**src/rtl/noc_pkg.sv**
```systemverilog
// Shared NoC switch definitions: default flit width, flit header field offsets
// and the output-port arbiter state encoding.
package noc_pkg;

    localparam int DataWidthDef = 32;

    // Header fields live in the low bits of every flit.
    localparam int FlitDestLsb = 0;
    localparam int FlitDestW   = 4;
    localparam int FlitSrcLsb  = 4;
    localparam int FlitSrcW    = 4;

    typedef enum logic {
        ST_IDLE  = 1'b0,
        ST_GRANT = 1'b1
    } arbState_t;

endpackage

```
**src/rtl/noc_port_arbiter_rr_pick.sv**
```systemverilog
// Combinational round-robin picker: the first set request at or after ptr
// (wrapping) wins; returns it as one-hot and as an index.
module rr_pick #(
    parameter int N    = 3,
    parameter int IdxW = $clog2(N)
) (
    input  logic [N-1:0]    req,
    input  logic [IdxW-1:0] ptr,
    output logic [N-1:0]    grant,
    output logic [IdxW-1:0] grantIdx,
    output logic            any
);

    always_comb begin
        int idx;
        grant    = '0;
        grantIdx = '0;
        any      = 1'b0;
        idx      = 0;
        for (int i = 0; i < N; i++) begin
            idx = int'(ptr) + i;
            if (idx >= N) idx = idx - N;
            if (!any && req[idx]) begin
                any         = 1'b1;
                grant[idx]  = 1'b1;
                grantIdx    = IdxW'(idx);
            end
        end
    end

endmodule

```
**src/rtl/noc_port_arbiter.sv**
```systemverilog
// Burst-limited round-robin arbiter for one switch output link, feeding the
// link through a single registered output stage.
module noc_port_arbiter
    import noc_pkg::*;
#(
    parameter int DataWidth = DataWidthDef,
    parameter int NumReq    = 3,
    parameter int BurstLen  = 4
) (
    input  logic                        i_sclk,
    input  logic                        i_reset,
    input  logic [NumReq*DataWidth-1:0] i_req_data,
    input  logic [NumReq-1:0]           i_req_data_valid,
    output logic [NumReq-1:0]           o_req_data_ready,
    output logic [DataWidth-1:0]        o_data,
    output logic                        o_data_valid,
    input  logic                        i_data_ready,
    output logic [NumReq-1:0]           o_grant,
    output logic                        o_busy
);

    localparam int IdxW = $clog2(NumReq);
    localparam int CntW = $clog2(BurstLen + 1);

    logic [NumReq-1:0][DataWidth-1:0] reqData;
    arbState_t                        state;
    logic [IdxW-1:0]                  ptr;
    logic [IdxW-1:0]                  grantIdx;
    logic [CntW-1:0]                  count;
    logic [NumReq-1:0]                pickOneHot;
    logic [IdxW-1:0]                  pickIdx;
    logic                             pickAny;
    logic                             loadEn;
    logic                             holderValid;
    logic                             xfer;
    logic                             lastFlit;
    logic [IdxW-1:0]                  nextPtr;

    assign reqData     = i_req_data;
    assign loadEn      = !o_data_valid || i_data_ready;
    assign holderValid = i_req_data_valid[grantIdx];
    assign xfer        = (state == ST_GRANT) && holderValid && loadEn;
    assign lastFlit    = (count == CntW'(BurstLen - 1));
    assign nextPtr     = (grantIdx == IdxW'(NumReq - 1)) ? '0 : grantIdx + IdxW'(1);

    // o_grant is zero outside GRANT, so this also gates ready in IDLE.
    assign o_req_data_ready = loadEn ? o_grant : '0;
    assign o_busy           = (state == ST_GRANT) || o_data_valid;

    rr_pick #(
        .N    (NumReq),
        .IdxW (IdxW)
    ) uPick (
        .req      (i_req_data_valid),
        .ptr      (ptr),
        .grant    (pickOneHot),
        .grantIdx (pickIdx),
        .any      (pickAny)
    );

    always_ff @(posedge i_sclk or negedge i_reset) begin
        if (!i_reset) begin
            state    <= ST_IDLE;
            o_grant  <= '0;
            grantIdx <= '0;
            ptr      <= '0;
            count    <= '0;
        end else begin
            case (state)
                ST_IDLE: begin
                    if (pickAny) begin
                        state    <= ST_GRANT;
                        o_grant  <= pickOneHot;
                        grantIdx <= pickIdx;
                        count    <= '0;
                    end
                end
                ST_GRANT: begin
                    // Release on burst end or when the holder goes quiet;
                    // the holder then gets lowest priority.
                    if (!holderValid || (xfer && lastFlit)) begin
                        state   <= ST_IDLE;
                        o_grant <= '0;
                        ptr     <= nextPtr;
                        count   <= '0;
                    end else if (xfer) begin
                        count <= count + CntW'(1);
                    end
                end
                default: state <= ST_IDLE;
            endcase
        end
    end

    always_ff @(posedge i_sclk or negedge i_reset) begin
        if (!i_reset) begin
            o_data       <= '0;
            o_data_valid <= 1'b0;
        end else if (xfer) begin
            o_data       <= reqData[grantIdx];
            o_data_valid <= 1'b1;
        end else if (i_data_ready) begin
            o_data_valid <= 1'b0;
        end
    end

endmodule
```
**config.mk**
```make
export PLATFORM = ihp-sg13g2
export DESIGN_NAME = noc_port_arbiter
export DESIGN_NICKNAME = d
export VERILOG_FILES = /design/src/rtl/noc_pkg.sv /design/src/rtl/noc_port_arbiter_rr_pick.sv /design/src/rtl/noc_port_arbiter.sv
export SDC_FILE = /design/constraint.sdc
export NUM_CORES = 1
export LEC_CHECK = 0
export BUFFER_PORTS_ARGS = -buffer_cell sg13g2_buf_2
export CAP_MARGIN = 20
export CORE_MARGIN = 24
export CORE_UTILIZATION = 49
export CTS_BUF_LIST = sg13g2_buf_4
export CTS_CLUSTER_SIZE = 6
export DETAILED_ROUTE_END_ITERATION = 12
export PLACE_DENSITY = 0.83
export SYNTH_ARGS = -nofsm -noshare
export SYNTH_HDL_FRONTEND = slang
export SYNTH_HIERARCHICAL = 1
export SYNTH_SLANG_ARGS = --single-unit
```
**constraint.sdc**
```tcl
create_clock -name i_sclk -period 1.6 [get_ports i_sclk]
set_input_delay 0.32 -clock i_sclk [delete_from_list [all_inputs] [get_ports i_sclk]]
set_output_delay 0.32 -clock i_sclk [all_outputs]
set_load 0.01 [all_outputs]
```
==> results of run 1 <==
[synth_stat cells (all sizes together) (3+ instances only)]
| library cell | n |
|---|---|
| nand4 | 3 |
| nand2 | 42 |
| nor2b | 38 |
| a21o | 4 |
| buf | 22 |
| a21oi | 36 |
| dfrbpq | 44 |
| nand2b | 6 |
| a221oi | 4 |
| and2 | 3 |
| inv | 8 |
| mux2 | 36 |
| nor2 | 3 |
| o21ai | 38 |
[logic make-up (layout without fill, tap and decap cells)]
family / Yosys count / after routing
AND/OR/NAND/NOR: 99 / 99
AO/OA/AOI/OAI: 84 / 84
flip-flops: 44 / 44
multiplexers: 36 / 36
buffers and inverters: 30 / 198
XOR/XNOR: 2 / 2
[worst paths after layout]
kind / end / cells after the start
worst max-delay path: o_data[29] / 5
worst min-delay path: count[2] / 2
worst max register to register: o_data[29] / 5
worst min register to register: count[2] / 2
max in group asynchronous: o_data[11] / 3
min in group asynchronous: o_data[23] / 1
[metrics by stage]
step                power [uW]  instances
floorplan                 3960        295
global placement          4580        450
detailed placement        4660        450
CTS                       5110        463
global route              5400        463
finish                    5080        463
[state kept, by name, indices dropped and copies added (netlist names)]
name	count
o_data	32
state	1
o_data_valid	1
count	3
grantIdx	2
ptr	2
o_grant	3
[critical path, cell delays in order (launching register included)]
cell and delay, ns:
dfrbpq_1 0.22, mux2_1 0.15, mux2_2 0.15, and3_1 0.24, buf_2 0.20, mux2_1 0.19
[routing by layer]
layer	up-vias	global-route usage (%)	wire, microns
Metal1	1376	-	-
Metal4	0	0.656	430
Metal5	-	0	0
Metal3	58	12.6	5930
Metal2	1174	18.6	6460
[where the power goes]
group          total [uW]  internal, uW  switching (uW)
clock network         455           214             241
registers            2440          2220             219
logic                2190          1090            1090
total                5080          3530            1550
[layout make-up]
type	instances	area, sq um
Clock buffer	9	131
Clock inverter	4	21.8
Fill cell	448	3130
Inverter	8	43.5
Multi-Input combinational cell	221	2310
Sequential cell	44	2160
Timing Repair Buffer	177	1550
==> metrics, run 1 <==
status=finished clean; setup tns final=0 ns; Min Hold Slack=0.309 ns; first-pass GRT wire length=18400 microns; max_cap viols=0; Hold WC Path Type=reg2reg; CTS H-Tree Depth=3; Post-CTS Hold Buffers=0; Clock Tree Buf Depth=2; most frequent cells in the layout=buf_2, dfrbpq_1, nand2_1; Ant. Diodes=0; DRT iter0 DRCs=193; via count=2608; HPWL Detailed=10900 microns; Die Y=147 microns; Hold Fails Final Rpt=0; commonest non-fill, non-tap cell in the layout=buf_2; Tot GR Track Use=7.78%; reg2reg start=grantIdx[0]; Crit. Startpoint=grantIdx[0]; die width=147 microns; crit-path max FO=8; Buffers on Ports=141; share of post-route cells with drive strength above 1=33.7%; largest family of logic cells by synthesized area=simple AND/OR/NAND/NOR gates; via-per-instance ratio=5.63; YS warnings=4; CP Class=reg2reg; Routability Congestion=0.597; r2r setup slk=0.33 ns; TritonRoute pass-1 iters=4; CTS root buf=buf_4; startpoint types=register; Setup WS post-layout=0.326 ns; sequential fraction of the synthesis area=44.7%; Pleak=0.240 uW; final clock skew=0.00402 ns; Min-Delay Startpoint=count[2]; tap cells=0; Compound-Gate Fraction of Synth Area=16.6%; pre-CTS setup slack=0.167 ns; synthesis-to-finish area growth=28.9%; largest net degree at the start of global routing=9; Fmax=785 MHz; DRC viols=0; PwrDens=818 nW/um^2; Final Setup Violations=0; Final min period=1.27 ns; number of post-CTS setup repair buffers=0; synthesized area=4820 sq um; ys flop type=dfrbpq_1; Core Util, Final=66.5%; Final Cycle Share=79.6%; nets=563; xor/xnor cell area share of the yosys netlist=0.602%; total wire length=12800 microns; syn nets=397; Crit path arrival time=1.38 ns; Num Clock Sinks=44; Post-CTS Resized=0; post-synthesis area per instance=16.3 sq um; DRT antenna net count=0; Yosys cell types=24; FP Rows=25; Core ar.=9340 sq um; fraction of synthesized area in multiplexers=13.6%; initial antenna violation count=0; Worst-Margin Slew=0.239 ns; synth top area cells=dfrbpq_1, mux2_1, nor2b_1; Slew HR=90.5%; #FFs+latches synth=44; Die ar.=21700 sq um; cell area after layout=6210 sq um; Placement Cell Area=6060 sq um; number of global-route vias before repair=2643; post-synthesis cell count=295; worst-skew pair later-pin latency=0.23 ns; CTS tree=built; leading area contributor after synthesis=dfrbpq_1; clk slew on worst S/H paths=0.05 ns; grt total ovfl=0; RSZ-0062 raised after global routing=false; max-fanout violation count=0; fin. max-slew vios=0; area share of the largest cell type after synthesis=44.7%; critical path endpoint category=register; WL/cell=27.7 microns; starting density of the core=51.6%; I/O Pins=142; Simple-Gate Fraction of Synth Area=17.1%; VDD IR max=10.3 mV; Num CTS Buffers=9; Required @ worst endpoint=1.71 ns
No activity file was read; power rests on OpenSTA's default activity.
==> run 2: changes to the inputs <==
- clock period: 1.6 -> 1.23 ns (I/O delays scaled with it)
==> run 2 against run 1 <==
Effect of this change:
- die area unchanged
- non-clock buffer count increased by 7
- first-iteration DRC count decreased by 30%
- core utilization increased by 1.6 points
- final area increased by 2.4%
- critical path type unchanged
- global-route usage increased by 0.10 points
- critical endpoint is now o_data[30]
==> metrics, run 2 (same netlist as run 1, synthesis figures left out) <==
Final Setup Violations=0; Largest register FFs=32; Routability Congestion=0.597; starting density of the core=51.6%; number of global-route vias before repair=2706; most frequent cells in the layout=buf_2, dfrbpq_1, nand2_1; startpoint types=register; Pleak=0.231 uW; Metal2 GRT Util=18.6%; CP peak stage delay=0.23 ns; tap cells=0; Crit path arrival time=1.28 ns; initial antenna violation count=0; PwrDens=1070 nW/um^2; total power=6790 uW; crit path cell chain=buf_2 -> buf_1 -> buf_1 -> nor2b_1 -> a21oi_1 -> o21ai_1 -> mux2_1; Die ar.=21700 sq um; fillers=474; Buffers on Ports=141; Tot GR Track Use=7.88%; DRC viols=0; reg2reg start=grantIdx[0]; Post-CTS Hold Buffers=0; CTS root buf=buf_4; HPWL Detailed=11200 microns; setup tns final=0 ns; Finished Layout Cells=470; Final Cycle Share=94.6%; Clock Tree Buf Depth=2; commonest non-fill, non-tap cell in the layout=buf_2; number of post-CTS setup repair buffers=0; Worst-Margin Slew=0.225 ns; total wire length=13000 microns; Required @ worst endpoint=1.34 ns; Slowest-stage cell, CP=dfrbpq_1; CP Class=reg2reg; Crit. Startpoint=grantIdx[0]; placed cells=457; max_cap viols=0; Placement Cell Area=6210 sq um; status=finished clean; CTS H-Tree Depth=3; Post-CTS Resized=0; GR peak layer=Metal2; final clock skew=0.00749 ns; VDD IR max=22.6 mV; DRT iter0 DRCs=135; crit-path max FO=8; most used cell, CP=buf_1; I/O Pins=142; via-per-instance ratio=5.61; DRT antenna net count=0; worst-skew pair later-pin latency=0.23 ns; Ant. Diodes=0; synthesis-to-finish area growth=32.0%; die width=147 microns; cell area after layout=6360 sq um; global-route track usage on Metal4=0.190%; Metal3 Use GR=13.3%; grt total ovfl=0; Num CTS Buffers=9; via count=2638; Fmax=859 MHz; Core ar.=9340 sq um; Worst R2R Path Depth=7; share of post-route cells with drive strength above 1=34.3%; max-fanout violation count=0; Hold Fails Final Rpt=0; largest net degree at the start of global routing=9; Final min period=1.16 ns; Min Hold Slack=0.256 ns; Slew HR=91.0%; FP Rows=25; Die Y=147 microns; nets=570; TritonRoute pass-1 iters=4; fin. max-slew vios=0; Reg with most FFs=o_data; clk slew on worst S/H paths=0.05 ns; critical path endpoint category=register; WL/cell=27.6 microns; RSZ-0062 raised after global routing=false; Hold WC Path Type=in2async; first-pass GRT wire length=18900 microns; largest registers=o_data (32), count (3), o_grant (3); CTS tree=built; Num Clock Sinks=44
## run 2: cell count changes in the layout (fill, tap and decap cells not counted)
cell,delta
buf_1,+2
buf_2,-1
buf_8,+6
## run 2: layout make-up
| type | instances | area, sq um | share of cell area [%] |
|---|---|---|---|
| inverters | 8 | 43.5 | 0.685 |
| clock inverters | 4 | 21.8 | 0.342 |
| repair buffers | 184 | 1700 | 26.7 |
| clock buffers | 9 | 131 | 2.05 |
| flip-flops and latches | 44 | 2160 | 33.9 |
| multi-input cells | 221 | 2310 | 36.3 |
## run 2: power breakdown
group	total, uW	internal [uW]	switching [uW]
registers	3180	2890	292
logic	3010	1560	1450
clock network	601	279	322
total	6790	4720	2060
## run 2: routing by layer
metal	wire (microns)	share of wire, %
Metal5	0	0
Metal4	375	2.9
Metal3	6070	47
Metal2	6510	50
## run 2: critical path, delay by kind of cell, from the launching register on
family	cells	cell delay, ns
buffers and inverters	3	0.48
flip-flops	1	0.23
AO/OA/AOI/OAI	2	0.15
multiplexers	1	0.14
AND/OR/NAND/NOR	1	0.06
## run 2: worst paths after layout
kind / end / slack, ns
min: o_data[7] / 0.26
min in group i_sclk: o_data[25] / 0.29
max reg2reg: o_data[30] / 0.07
min reg2reg: o_data[12] / 0.32
max: o_data[30] / 0.07
max in group asynchronous: grantIdx[0] / 0.68
## run 2: per-stage QoR
step           setup slack, ns  util, %
2_1_floorplan            0.142        -
3_3_place_gp            0.0427     66.4
3_5_place_dp          0.000226     66.4
4_1_cts                 0.0749     68.1
5_1_grt                0.00372     68.1
6_report                0.0659     68.1
==> run 3: changes to the inputs <==
==> constraint.sdc (replaced) <==
create_clock -name i_sclk -period 1.23 [get_ports i_sclk]
set_input_delay 0.246 -clock i_sclk [delete_from_list [all_inputs] [get_ports i_sclk]]
set_output_delay 0.246 -clock i_sclk [all_outputs]
set_load 0.05 [all_outputs]
==> run 3 against run 2 <==
Effect of this change:
- non-clock buffer count stayed put
- clock-buffer cell count stayed put
- register-to-register slack hardly changed
- first-iteration DRC count is 7.4% lower
- critical path depth did not move
- combinational power grew 29%
- global-route usage is the same
- die area unchanged
- worst hold slack is essentially flat
- highest routed layer is now Metal5
- setup slack improved by 0.0041 ns
- wire length about the same
==> metrics, run 3 (same netlist as run 1, synthesis figures left out) <==
PwrDens=1210 nW/um^2; Reg with most FFs=o_data; Final min period=1.16 ns; r2r setup slk=0.07 ns; clk slew on worst S/H paths=0.05 ns; Hold WC Path Type=in2async; Die ar.=21700 sq um; CTS root buf=buf_4; Ant. Diodes=0; Crit path arrival time=1.27 ns; largest net degree at the start of global routing=9; total power=7670 uW; Required @ worst endpoint=1.34 ns; commonest non-fill, non-tap cell in the layout=buf_2; setup tns final=0 ns; total wire length=13000 microns; HPWL Detailed=11200 microns; number of post-CTS setup repair buffers=0; via count=2637; I/O Pins=142; fin. max-slew vios=0; Min Hold Slack=0.256 ns; FP Rows=25; DRT iter0 DRCs=125; via-per-instance ratio=5.61; number of global-route vias before repair=2706; status=finished clean; Hold Fails Final Rpt=0; DRC viols=0; max-fanout violation count=0; Worst R2R Path Depth=7; DRT antenna net count=0; WL/cell=27.6 microns; final clock skew=0.00742 ns; Fmax=862 MHz; grt total ovfl=0; reg2reg start=grantIdx[0]; TritonRoute pass-1 iters=4; most frequent cells in the layout=buf_2, dfrbpq_1, nand2_1; Largest register FFs=32; CTS H-Tree Depth=3; nets=570; Die Y=147 microns; Placement Cell Area=6210 sq um; first-pass GRT wire length=18900 microns; synthesis-to-finish area growth=32.0%; Setup WS post-layout=0.0699 ns; Final Setup Violations=0; Final Cycle Share=94.3%; Core ar.=9340 sq um; share of post-route cells with drive strength above 1=34.5%; Slew HR=91.2%; worst flop-to-flop path endpoint=o_data[30]; RSZ-0062 raised after global routing=false; Num CTS Buffers=9; pre-CTS setup slack=0.000226 ns; Tot GR Track Use=7.88%; worst-skew pair later-pin latency=0.23 ns; die width=147 microns; CP Class=reg2reg; Routability Congestion=0.597; Clock Tree Buf Depth=2; tap cells=0; cell area after layout=6360 sq um; Buffers on Ports=141; crit-path max FO=8; CTS tree=built; max_cap viols=0; critical path endpoint category=register; starting density of the core=51.6%; Pleak=0.231 uW; startpoint types=register; initial antenna violation count=0; Worst-Margin Slew=0.221 ns; Num Clock Sinks=44; largest registers=o_data (32), count (3), o_grant (3); VDD IR max=24.2 mV
==> run 3: changes by cell type in the layout (fill, tap and decap cells not counted) <==
cell   delta
buf_2     +1
buf_1     -1
==> run 3: routing by layer <==
layer | GRT usage [%] | routed length [microns] | up-vias | part of all wire, %
Metal3 | 13.3 | 6090 | 72 | 47
Metal1 | - | - | 1397 | -
Metal2 | 18.6 | 6550 | 1166 | 51
Metal5 | 0 | 1 | - | 0.0077
Metal4 | 0.190 | 324 | 2 | 2.5
==> run 3: metrics by stage <==
stage / instances / utilization [%]
2_1_floorplan: 295 / -
3_3_place_gp: 457 / 66.4
3_5_place_dp: 457 / 66.4
4_1_cts: 470 / 68.1
5_1_grt: 470 / 68.1
6_report: 470 / 68.1
==> run 3: worst max-delay path by stage <==
stage / from / end / slack [ns] / cells past startpoint
2_1_floorplan: o_data_valid / ptr[0] / 0.13 / 4
3_3_place_gp: i_req_data_valid[2] / o_data[17] / 0.04 / 7
3_5_place_dp: i_req_data_valid[2] / o_data[19] / 0.0002 / 7
4_1_cts: o_data_valid / o_req_data_ready[1] / 0.03 / 4
5_1_grt: grantIdx[0] / o_data[30] / 0.004 / 7
6_report: grantIdx[0] / o_data[30] / 0.07 / 7
==> run 3: timing repair <==
| item | in CTS | in global routing |
|---|---|---|
| hold buffers | 0 | 0 |
| endpoints found under the hold margin | 0 | 0 |
| endpoints found under the setup margin | 0 | 3 |
| resized for setup | 0 | 1 |
==> run 3: critical path: stages, from the launching register on <==
cell	delay (ns)
dfrbpq_1	0.22
buf_2	0.17
buf_1	0.14
buf_1	0.17
nor2b_1	0.06
a21oi_1	0.07
o21ai_1	0.08
mux2_1	0.14
==> run 3: final cells by class <==
cell class                      instances  area [sq um]
Inverter                                8          43.5
Sequential cell                        44          2160
Clock buffer                            9           131
Multi-Input combinational cell        221          2310
Fill cell                             475          2980
Clock inverter                          4          21.8
Timing Repair Buffer                  184          1700
==> run 3: report_power, final <==
part | internal [uW] | total (uW) | switching, uW
logic | 1580 | 3890 | 2310
clock network | 279 | 600 | 321
registers | 2890 | 3180 | 290
